--- src/rtl/calc_pkg.sv ---
// Shared definitions for the calculator display stage: core status codes,
// display FSM states and active-low seven-segment glyphs (gfedcba).
package calc_pkg;

    // Core status encodings as driven on the status bus.
    localparam logic [1:0] ST_ERRO  = 2'b00;
    localparam logic [1:0] ST_BUSY  = 2'b01;
    localparam logic [1:0] ST_READY = 2'b10;
    localparam logic [1:0] ST_PRINT = 2'b11;

    // Display frame-assembly FSM.
    typedef enum logic [1:0] {
        S_IDLE    = 2'd0,
        S_CAPTURE = 2'd1,
        S_COMMIT  = 2'd2,
        S_ERROR   = 2'd3
    } disp_state_e;

    // Active-low segment patterns, bit order gfedcba.
    localparam logic [6:0] SEG_BLANK = 7'h7F;
    localparam logic [6:0] SEG_DASH  = 7'h3F;
    localparam logic [6:0] SEG_E     = 7'h06;
    localparam logic [6:0] SEG_R     = 7'h2F;

endpackage

--- src/rtl/calc_display_bcd_to_seg7.sv ---
// Combinational BCD to seven-segment decoder, active-low gfedcba.
// Non-decimal codes 10..15 show a dash so garbage from the core is visible.
module bcd_to_seg7
    import calc_pkg::*;
(
    input  logic [3:0] value_i,
    output logic [6:0] seg_o
);

    // Glyph lookup.
    always_comb begin
        seg_o = SEG_DASH;
        case (value_i)
            4'd0: seg_o = 7'h40;
            4'd1: seg_o = 7'h79;
            4'd2: seg_o = 7'h24;
            4'd3: seg_o = 7'h30;
            4'd4: seg_o = 7'h19;
            4'd5: seg_o = 7'h12;
            4'd6: seg_o = 7'h02;
            4'd7: seg_o = 7'h78;
            4'd8: seg_o = 7'h00;
            4'd9: seg_o = 7'h10;
            default: seg_o = SEG_DASH;
        endcase
    end

endmodule

--- src/rtl/calc_display.sv ---
// Display stage of the calculator. Assembles the core's serial digit stream
// into a shadow frame, copies it to the visible frame only once every slot
// has been written, and scans the visible frame onto multiplexed displays.
//
// Stream protocol: there is no handshake. While status is PRINT, each cycle
// with 1 <= pos <= N_DIGITS carries one digit for slot pos-1; READY closes
// the frame, BUSY pauses it, ERRO latches the error display until reset.
module calc_display
    import calc_pkg::*;
#(
    parameter int N_DIGITS    = 8,
    parameter int REFRESH_DIV = 50000,
    parameter int BLANK_ZEROS = 1
) (
    input  logic                clock,
    input  logic                reset,
    input  logic [1:0]          status,
    input  logic [3:0]          data,
    input  logic [3:0]          pos,
    output logic [N_DIGITS-1:0] an,
    output logic [7:0]          seg,
    output logic                frame_valid,
    output logic                error,
    output logic [1:0]          dbg_state
);

    localparam int IDX_W = (N_DIGITS > 1) ? $clog2(N_DIGITS) : 1;
    localparam int CNT_W = $clog2(REFRESH_DIV);
    localparam logic [CNT_W-1:0] CNT_LAST = CNT_W'(REFRESH_DIV - 1);
    localparam logic [IDX_W-1:0] IDX_LAST = IDX_W'(N_DIGITS - 1);
    localparam logic [3:0]       POS_MAX  = 4'(N_DIGITS);

    disp_state_e          state_q, state_d;
    logic [N_DIGITS-1:0]  mask_q, mask_d;
    logic [3:0]           shadow_q  [N_DIGITS];
    logic [3:0]           visible_q [N_DIGITS];
    logic                 wr_en;
    logic                 commit;
    logic                 pos_ok;
    logic [IDX_W-1:0]     wr_slot;
    logic [CNT_W-1:0]     cnt_q;
    logic [IDX_W-1:0]     idx_q;
    logic [N_DIGITS-1:0]  an_q, an_d;
    logic [7:0]           seg_q, seg_d;
    logic [N_DIGITS-1:0]  lead_zero;
    logic [6:0]           glyph;

    assign pos_ok  = (pos != 4'd0) && (pos <= POS_MAX);
    assign wr_slot = IDX_W'(pos - 4'd1);

    // Next-state logic: frame capture, commit and sticky error.
    always_comb begin
        state_d = state_q;
        mask_d  = mask_q;
        wr_en   = 1'b0;
        commit  = 1'b0;
        case (state_q)
            S_IDLE: begin
                if (status == ST_PRINT) begin
                    state_d = S_CAPTURE;
                end else if (status == ST_ERRO) begin
                    state_d = S_ERROR;
                end
            end
            S_CAPTURE: begin
                case (status)
                    ST_PRINT: begin
                        if (pos_ok) begin
                            wr_en           = 1'b1;
                            mask_d[wr_slot] = 1'b1;
                        end
                    end
                    ST_READY: begin
                        if (&mask_q) begin
                            state_d = S_COMMIT;
                        end else begin
                            mask_d  = '0;
                            state_d = S_IDLE;
                        end
                    end
                    ST_BUSY: begin
                        state_d = S_CAPTURE;
                    end
                    default: begin
                        mask_d  = '0;
                        state_d = S_ERROR;
                    end
                endcase
            end
            S_COMMIT: begin
                commit  = 1'b1;
                mask_d  = '0;
                // A new frame may start right behind the one being committed.
                state_d = (status == ST_PRINT) ? S_CAPTURE : S_IDLE;
            end
            S_ERROR: begin
                state_d = S_ERROR;
            end
            default: begin
                state_d = S_IDLE;
            end
        endcase
    end

    // FSM state and write mask registers.
    always_ff @(posedge clock or negedge reset) begin
        if (!reset) begin
            state_q <= S_IDLE;
            mask_q  <= '0;
        end else begin
            state_q <= state_d;
            mask_q  <= mask_d;
        end
    end

    // Shadow and visible frame buffers; visible only changes on commit.
    always_ff @(posedge clock or negedge reset) begin
        if (!reset) begin
            for (int i = 0; i < N_DIGITS; i++) begin
                shadow_q[i]  <= 4'd0;
                visible_q[i] <= 4'd0;
            end
        end else begin
            if (wr_en) begin
                shadow_q[wr_slot] <= data;
            end
            if (commit) begin
                for (int i = 0; i < N_DIGITS; i++) begin
                    visible_q[i] <= shadow_q[i];
                end
            end
        end
    end

    // Refresh divider and scan index.
    always_ff @(posedge clock or negedge reset) begin
        if (!reset) begin
            cnt_q <= '0;
            idx_q <= '0;
        end else if (cnt_q == CNT_LAST) begin
            cnt_q <= '0;
            idx_q <= (idx_q == IDX_LAST) ? '0 : idx_q + 1'b1;
        end else begin
            cnt_q <= cnt_q + 1'b1;
        end
    end

    // Leading-zero map: a digit is blank when it and everything above is zero.
    always_comb begin
        logic nz_seen;
        nz_seen   = 1'b0;
        lead_zero = '0;
        for (int i = N_DIGITS - 1; i >= 0; i--) begin
            nz_seen      = nz_seen | (visible_q[i] != 4'd0);
            lead_zero[i] = ~nz_seen;
        end
        lead_zero[0] = 1'b0;
    end

    bcd_to_seg7 u_dec (
        .value_i (visible_q[idx_q]),
        .seg_o   (glyph)
    );

    // Pattern for the digit currently selected by the scan index.
    always_comb begin
        an_d  = ~(N_DIGITS'(1) << idx_q);
        seg_d = {1'b1, SEG_BLANK};
        if (state_q == S_ERROR) begin
            if (idx_q == IDX_W'(2)) begin
                seg_d[6:0] = SEG_E;
            end else if (idx_q == IDX_W'(1) || idx_q == IDX_W'(0)) begin
                seg_d[6:0] = SEG_R;
            end
        end else begin
            seg_d[6:0] = ((BLANK_ZEROS != 0) && lead_zero[idx_q]) ? SEG_BLANK : glyph;
            seg_d[7]   = ~((idx_q == '0) && (status == ST_BUSY));
        end
    end

    // Registered display drive, one cycle behind the scan index.
    always_ff @(posedge clock or negedge reset) begin
        if (!reset) begin
            an_q  <= '1;
            seg_q <= 8'hFF;
        end else begin
            an_q  <= an_d;
            seg_q <= seg_d;
        end
    end

    assign an          = an_q;
    assign seg         = seg_q;
    assign frame_valid = (state_q == S_COMMIT);
    assign error       = (state_q == S_ERROR);
    assign dbg_state   = state_q;

endmodule

--- config.mk ---
export PLATFORM = ihp-sg13g2
export DESIGN_NAME = calc_display
export DESIGN_NICKNAME = d
export VERILOG_FILES = /design/src/rtl/calc_pkg.sv /design/src/rtl/calc_display_bcd_to_seg7.sv /design/src/rtl/calc_display.sv
export SDC_FILE = /design/constraint.sdc
export NUM_CORES = 1
export LEC_CHECK = 0
export BUFFER_PORTS_ARGS = -buffer_cell sg13g2_buf_4
export CORE_MARGIN = 25
export CORE_UTILIZATION = 55
export CTS_CLUSTER_DIAMETER = 40
export CTS_CLUSTER_SIZE = 7
export DETAILED_ROUTE_END_ITERATION = 10
export PLACE_DENSITY = 0.76
export SETUP_SLACK_MARGIN = 0.02
export SYNTH_ARGS = -nofsm -noshare
export SYNTH_HDL_FRONTEND = slang
export SYNTH_SLANG_ARGS = --single-unit
--- constraint.sdc ---
create_clock -name clock -period 2.1 [get_ports clock]
set_input_delay 0.315 -clock clock [delete_from_list [all_inputs] [get_ports clock]]
set_output_delay 0.315 -clock clock [all_outputs]
set_load 0.02 [all_outputs]
==> summary.md, run 1 <==
| Metric | Value |
|---|---|
| Clk pin slew, worst setup/hold paths | 40 ps |
| Via density | 6.45 |
| RSZ-0062 raised after global routing | no |
| Number of diodes | 0 |
| Most common cell after layout, fill and taps aside | dfrbpq_1 |
| Reg2reg path depth | 9 |
| Max-fanout violation count | 1 |
| DRC viols | 0 |
| Int Pwr | 4.44 mW |
| Peak supply drop | 6.85 mV |
| Status | complete, but fails checks |
| Final Hold Viols | 0 |
| Post-synthesis sequential area ratio | 59.3% |
| Netlist cell types | 33 |
| Gr busiest metal | Metal2 |
| Area share of the largest cell type after synthesis | 59.3% |
| Slowest-stage cell, CP | dfrbpq_1 |
| Hold-critical path depth | 2 |
| Die Span Y | 178 um |
| Synth area leader | dfrbpq_1 |
| CP Cell Sequence | buf_1, buf_1, mux4_1, mux2_1, buf_1, nor2_1, a22oi_1, nand3_1, o21ai_1 |
| Root buffer cell | buf_4 |
| Pwr per Cell Area | 558 nW/um2 |
| Slew headroom | 87.2% |
| Most frequent cells in the layout | 109 x dfrbpq_1, 70 x mux2_1, 39 x inv_1, 35 x buf_1, 32 x buf_4 |
| # nets final | 481 |
| Area grow syn2layout | 9.22% |
| Hold_buf cts | 0 |
| Leakage power | 437 nW |
| WS Path Type | reg2reg |
| GRT Metal2 Usage | 14.7% |
| Fin. max-slew vios | 0 |
| CP Launch Type | flop |
| H-tree levels | 4 |
| Vias in the first global route | 3201 |
| Req. time, crit path | 2310 ps |
| Synthesized net count | 424 |
| WP data arrival | 1770 ps |
| IO Port Bufs | 31 |
| Clock latency on the worst-skew pair | 340 ps |
| Worst hold-check path type | in2reg |
| Crit-path max FO | 8 |
| Cell Rows | 33 |
| Area of the multi-input gates | 3160 um2 |
| Gr usage total | 5.83% |
| # fillers | 762 |
| Routed wire length | 13000 um |
| Worst flop-to-flop path endpoint | seg[3] |
| Avg WL per Cell | 27.7 um |
| Pin count of the biggest net entering global routing | 17 |
| Pre-Repair DR Iteration Count | 4 |
| Failing checks | max-fanout violations |
| Initial DRC count | 156 |
| CTS buffer count | 17 |
| Detail Route Antenna Nets | 0 |
| Logic pwr share | 15.9% |
| GRT overflow | 0 |
| Largest cells by area after synthesis | dfrbpq_1 59%, mux2_1 14%, mux4_1 3.4% |
| Family with the most delay on the worst path | buffers and inverters |
| Proportion of power drawn by flip-flops and latches | 65.0% |
| Final core utilization | 61.9% |
| Total die area | 31700 um2 |
| CTS max path bufs | 2 |
| Worst setup EP type | flop |
| Max_cap viols | 0 |
| Post-place instance area | 9420 um2 |
| CTS Sinks | 109 |
| Register Area | 5340 um2 |
| N_taps | 0 |
| Initial Util | 56.7% |
| Chip Width | 178 um |
| Ratio of cells with drive above 1 in the final layout | 12.8% |
| Post-route minimum period | 1570 ps |
| Hold path startpoint | status[1] |
| Final Skew | 3.00 ps |
| Core area | 15900 um2 |
| Yosys warning count | 1 |
| Final Power | 5.48 mW |
| Post-CTS setup buffer count | 0 |
| Final instance area | 9830 um2 |
| Synthesized area | 9000 um2 |
| Reg2reg setup slack | 530 ps |
| Metal4 Resource Use GR | 0% |
| Slew @ Worst Pin | 321 ps |
| Vias | 3032 |
| R2r startpoint | idx_q[2] |
| Metal3 usage | 9.26% |
| Avg Cell Area, Syn | 21.8 um2 |
| I/O pin count | 32 |
| Hold Path Sink | dbg_state[0] |
| Hpwl dp | 9990 um |
| Layout Cells excl Fill | 470 |
| Placed Instances | 450 |
| CTS tree | done |
| Most common cell on crit path | buf_1 |
| P_sw | 1.05 mW |
| Post-CTS sizing | 0 |
| Initial antenna violation count | 0 |
| Fmax | 639 MHz |
| CP peak stage delay | 310 ps |
| Flops & latches, synth | 109 |
| Clock Power Share | 19.1% |
| Period utilisation layout | 74.6% |
| Final Wtd Congestion | 0.495 |
| Mapped Cells | 412 |
| First-pass GRT wire length | 20800 um |
| Worst path buffer plus inverter count | 3 |
| Final setup fails | 0 |
| Setup tns final | 0 ps |
| Switching Share | 19.1% |
-- flip-flops by register name (all words and copies together), names as in the netlist --
| name | count |
|---|---|
| visible_q | 32 |
| an | 8 |
| idx_q | 3 |
| shadow_q | 32 |
| dbg_state | 2 |
| mask_q | 8 |
| seg | 8 |
| cnt_q | 16 |
-- logic make-up (layout without fill, tap and decap cells) --
logic type	Yosys count	in the layout	synth area share, %
buf+inv	66	124	5.51
simple gates	104	104	10.8
compound gates	37	37	3.97
mux	78	78	17.5
flops	109	109	59.3
xor+xnor	18	18	2.90
-- routing by layer --
layer   wire [um]  vias to the layer above
Metal4        120                        0
Metal2       7040                     1385
Metal5          0                        -
Metal1          -                     1609
Metal3       5830                       38
-- power groups by stage --
stage / registers [mW] / logic, mW / clock network (mW)
global route: 3.60 / 0.952 / 1.14
global placement: 3.59 / 0.842 / 0
floorplan: 3.53 / 0.636 / 0
finish: 3.56 / 0.870 / 1.05
CTS: 3.57 / 0.877 / 1.07
detailed placement: 3.60 / 0.872 / 0
-- how the worst max path moves through the flow --
stage,start,endpoint,slack (ps),depth (start not counted)
detailed placement,idx_q[2],seg[3],560,9
CTS,idx_q[2],seg[3],550,9
global placement,idx_q[2],seg[0],650,8
finish,idx_q[2],seg[3],530,9
global route,idx_q[2],seg[5],400,9
floorplan,status[0],shadow_q[4],830,6
-- through the flow --
stage / hold WS (ps) / setup WS (ps)
CTS: 134 / 552
global route: 120 / 402
floorplan: 261 / 835
finish: 147 / 534
global placement: 271 / 646
detailed placement: 285 / 557
-- synthesized netlist by cell type --
master,count
nor4_1,7
nand2_2,4
nand3_1,13
or2_1,2
a21oi_1,16
nand2b_1,4
nand3b_1,2
and2_1,4
mux2_1,70
mux4_1,8
and3_1,2
a21o_1,3
or4_1,2
xor2_1,8
buf_4,4
nand2_1,16
a22oi_1,3
nand4_1,6
nor3_2,3
nor4_2,1
nor2_2,1
a21oi_2,1
nor3_1,10
buf_2,11
xnor2_1,10
inv_1,36
buf_8,2
o21ai_1,14
nor2_1,21
dfrbpq_1,109
inv_2,1
nor2b_1,6
buf_1,12
-- cell type report --
type	instances	share of cell area, %
Inverter	37	2.07
Sequential cell	109	54.3
Multi-Input combinational cell	237	32.2
Clock inverter	3	0.166
Clock buffer	17	3.99
Timing Repair Buffer	67	7.26
Note: power is estimated with default switching activity, not from simulation.
==> inputs of run 2 (changes only) <==
ABC_AREA = 1   (was unset)
PLACE_DENSITY = 0.77   (was 0.76)
clock period = 1.58 ns   (was 2.1 ns; I/O delays follow)
==> run 2 against run 1 <==
  * The flow still finishes with violations (max-fanout violations)
  * Non-clock buffer count up 5
  * Maximum frequency rose by 8.5%
  * Worst hold slack worse by 83 ps
  * Flip-flop and latch count unchanged
  * Area after synthesis is 4.0% lower
  * Clock power up 31%
  * Global-route usage rose by 0.34 points
  * Largest cell class unchanged
  * Die area decreased by 2.9%
  * Clock skew is 6.5 ps higher
==> summary.md, run 2 <==
| Metric | Value |
|---|---|
| Fmax | 693 MHz (+8.5%) |
| Root buffer cell | buf_4 |
| Core area | 15100 um2 (-4.9%) |
| Initial DRC count | 222 (+42%) |
| Netlist cell types | 25 (-24%) |
| Area grow syn2layout | 12.5% |
| Period utilisation layout | 91.4% (+17 points) |
| Area share of the largest cell type after synthesis | 61.8% (+2.5 points) |
| Avg WL per Cell | 24.7 um (-11%) |
| Yosys warning count | 1 (unchanged) |
| Family with the most delay on the worst path | simple AND/OR/NAND/NOR gates |
| Hpwl dp | 10800 um (+7.8%) |
| Max_cap viols | 0 (unchanged) |
| Final core utilization | 64.4% (+2.4 points) |
| Slew @ Worst Pin | 308 ps (-12.8 ps) |
| # nets final | 566 (+18%) |
| Most frequent cells after synthesis | 109 x dfrbpq_1, 71 x nand2_1, 55 x inv_1, 43 x nor2_1, 41 x o21ai_1 |
| Synthesized net count | 488 (+15%) |
| Placed Instances | 529 (+18%) |
| Fin. max-slew vios | 0 (unchanged) |
| Worst hold-check path type | in2reg |
| Detail Route Antenna Nets | 0 (unchanged) |
| Chip Width | 175 um (-1.5%) |
| Post-synthesis sequential area ratio | 61.8% (+2.5 points) |
| GRT Metal2 Usage | 15.3% (+0.58 points) |
| Final instance area | 9720 um2 (-1.1%) |
| Most frequent cells in the layout | 109 x dfrbpq_1, 71 x nand2_1, 58 x inv_1, 41 x o21ai_1, 40 x nor2_1 |
| Req. time, crit path | 1800 ps (-510 ps) |
| I/O pin count | 32 (unchanged) |
| Top Registers | shadow_q x32, visible_q x32, cnt_q x16 |
| Final setup fails | 0 (unchanged) |
| WS Path Type | reg2reg |
| Clk pin slew, worst setup/hold paths | 40 ps (about the same) |
| IO Port Bufs | 31 (unchanged) |
| Total die area | 30700 um2 (-2.9%) |
| Gr busiest metal | Metal2 |
| Worst path buffer plus inverter count | 0 (-3) |
| GRT overflow | 0 (unchanged) |
| CP Cell Sequence | nand2_2, nor3_2, nand4_1, nor3_2, nand3_1, nor3_2, nand2_2, nand2_2, nor2b_2 |
| Initial Util | 57.2% (+0.52 points) |
| Cell Rows | 32 (-3.0%) |
| CTS Sinks | 109 (unchanged) |
| Ratio of cells with drive above 1 in the final layout | 11.2% (-1.6 points) |
| Pwr per Cell Area | 771 nW/um2 (+38%) |
| DRC viols | 0 (unchanged) |
| N_taps | 0 (unchanged) |
| Final Hold Viols | 0 (unchanged) |
| WP data arrival | 1660 ps (-110 ps) |
| CTS tree | done |
| Vias in the first global route | 3515 (+9.8%) |
| Routed wire length | 13700 um (+5.4%) |
| Crit-path max FO | 4 (-4) |
| CP Launch Type | flop |
| Peak supply drop | 16.5 mV (+140%) |
| Avg Cell Area, Syn | 18.1 um2 (-17%) |
| Final Wtd Congestion | 0.513 (+3.6%) |
| Post-route minimum period | 1440 ps (-122 ps) |
| Layout Cells excl Fill | 555 (+18%) |
| Gr usage total | 6.17% (+0.34 points) |
| Flops & latches, synth | 109 (unchanged) |
| Metal3 usage | 9.71% (+0.45 points) |
| Die Span Y | 175 um (-1.5%) |
| CTS max path bufs | 2 (unchanged) |
| CTS buffer count | 17 (unchanged) |
| H-tree levels | 4 (unchanged) |
| Vias | 3549 (+17%) |
| Most common cell after layout, fill and taps aside | dfrbpq_1 |
| Slowest-stage cell, CP | dfrbpq_1 |
| Slew headroom | 87.7% (+0.51 points) |
| Initial antenna violation count | 0 (unchanged) |
| Status | complete, but fails checks |
| Synthesized area | 8640 um2 (-4.0%) |
| Clock latency on the worst-skew pair | 340 ps (about the same) |
| Metal4 Resource Use GR | 0.375% (+0.38 points) |
| Pin count of the biggest net entering global routing | 17 (unchanged) |
| Most numerous cell in the Yosys netlist | dfrbpq_1 |
| Worst setup EP type | flop |
| CP peak stage delay | 210 ps (-100 ps) |
| Final Skew | 9.46 ps (+6.46 ps) |
| Max-fanout violation count | 1 (unchanged) |
| Failing checks | max-fanout violations |
| Top FF cell, synth | dfrbpq_1 |
| Mapped Cells | 476 (+16%) |
| First-pass GRT wire length | 22100 um (+6.5%) |
| Final Power | 7.50 mW (+37%) |
| Pre-Repair DR Iteration Count | 5 (+1) |
| Synth area leader | dfrbpq_1 |
| Post-place instance area | 9250 um2 (-1.8%) |
| Via density | 6.39 (-0.88%) |
| Largest cells by area after synthesis | dfrbpq_1 62%, nand2_1 6.0%, mux2_1 5.9% |
| Number of diodes | 0 (unchanged) |
| Leakage power | 391 nW (-11%) |
run 2: changes by cell type after synthesis, moves of 6 or more:
| cell | change |
|---|---|
| buf_2 | -11 |
| mux4_1 | -8 |
| a22oi_1 | +6 |
| inv_1 | +19 |
| mux2_1 | -42 |
| o21ai_1 | +27 |
| a21oi_1 | +15 |
| nand2_1 | +55 |
| xor2_1 | -6 |
| nor2_1 | +22 |
run 2: routing by layer:
metal | part of all wire [%] | vias to the layer above | wire, um
Metal1 | - | 1830 | -
Metal3 | 44 | 120 | 6050
Metal2 | 51 | 1599 | 6970
Metal5 | 0 | - | 0
Metal4 | 4.9 | 0 | 678
run 2: repair_timing:
| action | CTS | global route |
|---|---|---|
| setup endpoints to repair | 0 | 5 |
| hold buffers | 0 | 0 |
| gates resized for setup | 0 | 5 |
| hold endpoints to repair | 0 | 0 |
| setup buffers | 0 | 6 |
run 2: layout make-up:
cell class                      instances  area (um2)
Timing Repair Buffer                   72         755
Sequential cell                       109        5340
Inverter                               55         299
Fill cell                             734        5380
Clock buffer                           17         392
Clock inverter                          3        16.3
Multi-Input combinational cell        299        2920
run 2: final timing paths:
kind,start,to,slack (ps),cells after the start
worst max-delay path,cnt_q[0],cnt_q[15],140,9
worst min-delay path,data[0],shadow_q[0],60,3
worst max register to register,cnt_q[0],cnt_q[15],140,9
worst min register to register,cnt_q[7],cnt_q[7],280,1
max in group asynchronous,reset,shadow_q[11],970,4
min in group asynchronous,reset,dbg_state[0],100,1
run 2: stage by stage:
stage / setup slack [ps] / hold slack (ps) / setup TNS [ps]
CTS: 27.1 / 52.7 / 0
floorplan: 168 / 258 / 0
detailed placement: 153 / 273 / 0
finish: 136 / 63.9 / 0
global placement: 205 / 268 / 0
global route: -42.3 / 33.7 / -64.1
run 2: where the power goes:
group          internal (mW)  total, mW  switching [mW]
registers               4.62       4.88           0.262
clock network          0.770       1.38           0.610
logic                  0.592       1.24           0.644
total                   5.98       7.50            1.52
run 2: cells by family after synthesis:
kind of cell / synth area share, %
XOR/XNOR: 1.34
AND/OR/NAND/NOR: 17.6
flip-flops: 61.8
multiplexers: 5.88
buffers and inverters: 4.56
AO/OA/AOI/OAI: 8.84
run 2: tightest hold or removal path: cells and delay by family:
| kind | cells | cell delay (ps) |
|---|---|---|
| AOI/OAI and AO/OA | 1 | 40 |
| buffers and inverters | 1 | 60 |
| and+or+nand+nor | 1 | 40 |
==> inputs of run 3 (changes only) <==
CORE_UTILIZATION = 30   (was 55)
CTS_CLUSTER_SIZE = unset   (was 7)
PLACE_DENSITY = unset   (was 0.77)
==> run 3 against run 2 <==
  * The flow still finishes with violations (max-fanout violations)
  * Sequential share of layout area decreased by 2.1 points
  * Non-clock buffer count rose by 6
  * Critical path depth stayed put
  * Via count down 0.51%
  * Worst hold slack better by 48 ps
  * Maximum frequency grew 0.73%
  * Wire length increased by 4.7%
  * Cell area rose by 4.1%
  * Setup slack better by 10 ps
  * Global-route usage decreased by 2.1 points
  * Critical path type unchanged
  * Critical endpoint unchanged
  * Largest power group unchanged
==> summary.md, run 3 (synthesis gave the netlist of run 2 again) <==
| Metric | Value |
|---|---|
| Status | complete, but fails checks |
| Failing checks | max-fanout violations |
| Fin worst setup slack | 147 ps (+10.4 ps) |
| Family with the most delay on the worst path | simple AND/OR/NAND/NOR gates |
| Leakage power | 1180 nW (+200%) |
| Root buffer cell | buf_8 |
| Register Area | 5340 um2 (about the same) |
| Cell Rows | 44 (+38%) |
| Clk pin slew, worst setup/hold paths | 30 ps (about the same) |
| N_taps | 0 (unchanged) |
| Final Hold Viols | 0 (unchanged) |
| Number of diodes | 0 (unchanged) |
| Slowest-stage cell, CP | dfrbpq_2 |
| Crit-path max FO | 4 (unchanged) |
| Die Span Y | 220 um (+25%) |
| Avg WL per Cell | 25.6 um (+3.6%) |
| Area grow syn2layout | 17.1% |
| # fillers | 1774 (+140%) |
| Area of the multi-input gates | 2910 um2 (-0.25%) |
| Total die area | 48300 um2 (+57%) |
| Clock latency on the worst-skew pair | 300 ps (-40 ps) |
| WP data arrival | 1610 ps (-50 ps) |
| Slew @ Worst Pin | 314 ps (+6.09 ps) |
| CTS max path bufs | 2 (unchanged) |
| Ratio of cells with drive above 1 in the final layout | 11.1% (-0.12 points) |
| First-pass GRT wire length | 22300 um (+0.88%) |
| Detail Route Antenna Nets | 0 (unchanged) |
| CP Launch Type | flop |
| GRT overflow | 0 (unchanged) |
| RSZ-0062 raised after global routing | yes |
| Most frequent cells in the layout | 107 x dfrbpq_1, 71 x nand2_1, 58 x inv_1, 43 x buf_1, 42 x nor2_1 |
| Pwr per Cell Area | 831 nW/um2 (+7.8%) |
| Max-fanout violation count | 1 (unchanged) |
| Vias | 3531 (-0.51%) |
| IO Port Bufs | 31 (unchanged) |
| Final instance area | 10100 um2 (+4.1%) |
| Placement Setup Slack | 137 ps (-15.8 ps) |
| Vias in the first global route | 3513 (-0.057%) |
| Fin. max-slew vios | 0 (unchanged) |
| Final Wtd Congestion | 0.502 (-2.3%) |
| WS Path Type | reg2reg |
| Slew headroom | 87.5% (-0.24 points) |
| Hpwl dp | 11200 um (+3.8%) |
| Req. time, crit path | 1760 ps (-40 ps) |
| Top Registers | shadow_q x32, visible_q x32, cnt_q x16 |
| Core area | 28100 um2 (+86%) |
| Pre-Repair DR Iteration Count | 5 (unchanged) |
| Initial antenna violation count | 0 (unchanged) |
| # nets final | 572 (+1.1%) |
| Max_cap viols | 0 (unchanged) |
| Post-place instance area | 9270 um2 (+0.24%) |
| I/O pin count | 32 (unchanged) |
| Worst hold-check path type | in2reg |
| H-tree levels | 4 (unchanged) |
| Pin count of the biggest net entering global routing | 17 (unchanged) |
| Initial DRC count | 163 (-27%) |
| Fmax | 698 MHz (+0.73%) |
| DRC viols | 0 (unchanged) |
| Via density | 6.29 (-1.6%) |
| Final setup fails | 0 (unchanged) |
| Final Skew | 4.14 ps (-5.32 ps) |
| Chip Width | 220 um (+25%) |
| Hold_buf cts | 0 (unchanged) |
| CTS Sinks | 109 (unchanged) |
| Layout Cells excl Fill | 561 (+1.1%) |
| CTS buffer count | 17 (unchanged) |
| Placed Instances | 532 (+0.57%) |
| Routed wire length | 14300 um (+4.7%) |
| Worst setup EP type | flop |
| CP Cell Sequence | nand2_2, nor3_2, nand4_1, nor3_2, nand3_1, nor3_2, nand2_2, nand2_2, nor2b_2 |
| Gr usage total | 4.06% (-2.1 points) |
| CP peak stage delay | 200 ps (about the same) |
| Setup tns final | 0 ps (unchanged) |
| Worst path buffer plus inverter count | 0 (unchanged) |
| Period utilisation layout | 90.7% (-0.66 points) |
| Post-route minimum period | 1430 ps (-10.4 ps) |
| CTS tree | done |
| Most common cell after layout, fill and taps aside | dfrbpq_1 |
| Initial Util | 30.7% (-26 points) |
| Peak supply drop | 13.0 mV (-21%) |
-- run 3: cell count changes in the layout (fill, tap and decap cells not counted) --
cell      delta
buf_1        +6
buf_8       -15
nor2_1       +2
dfrbpq_2     +2
buf_16      +16
buf_4        -1
dfrbpq_1     -2
nor2_2       -2
-- run 3: tightest hold or removal path: stages --
cell and delay [ps]:
buf_4 60, nand2_1 40, o21ai_1 40
-- run 3: stage by stage --
| stage | power, mW | util [%] | hold slack (ps) |
|---|---|---|---|
| floorplan | 5.65 | - | 258 |
| global placement | 6.13 | 33.0 | 268 |
| detailed placement | 6.18 | 33.0 | 275 |
| CTS | 8.47 | 35.7 | 93.5 |
| global route | 8.73 | 36.0 | 85.8 |
| finish | 8.41 | 36.0 | 112 |
-- run 3: layout make-up --
cell class / instances / share of cell area [%]
clock buffers: 17 / 7.41
clock inverters: 3 / 0.161
flip-flops and latches: 109 / 52.8
multi-input cells: 299 / 28.8
inverters: 55 / 2.96
repair buffers: 78 / 7.89
-- run 3: repair_timing --
item | 4_1_cts | 5_1_grt
endpoints found under the setup margin | 1 | 5
gates resized for setup | 1 | 4
endpoints found under the hold margin | 0 | 0
pin swaps | 0 | 6
setup buffers | 0 | 9
-- run 3: routing by layer --
layer	routed length [um]	vias to the layer above	track usage, %
Metal2	7010	1620	9.39
Metal3	6860	73	7.03
Metal4	478	0	0.0639
Metal1	-	1838	-
Metal5	0	-	0
-- run 3: worst paths after layout --
check | start | end | slack, ps | cells past startpoint
setup / recovery | cnt_q[0] | cnt_q[15] | 150 | 9
hold / removal | data[1] | shadow_q[1] | 110 | 3
setup reg to reg | cnt_q[0] | cnt_q[15] | 150 | 9
hold reg to reg | cnt_q[0] | cnt_q[0] | 260 | 1
max in group asynchronous | reset | an[5] | 930 | 3
min in group asynchronous | reset | visible_q[2] | 300 | 2
-- run 3: where the power goes --
part           total [mW]  switching, mW  internal, mW
clock network        2.27          0.749          1.52
logic                1.25          0.649         0.603
registers            4.89          0.260          4.63
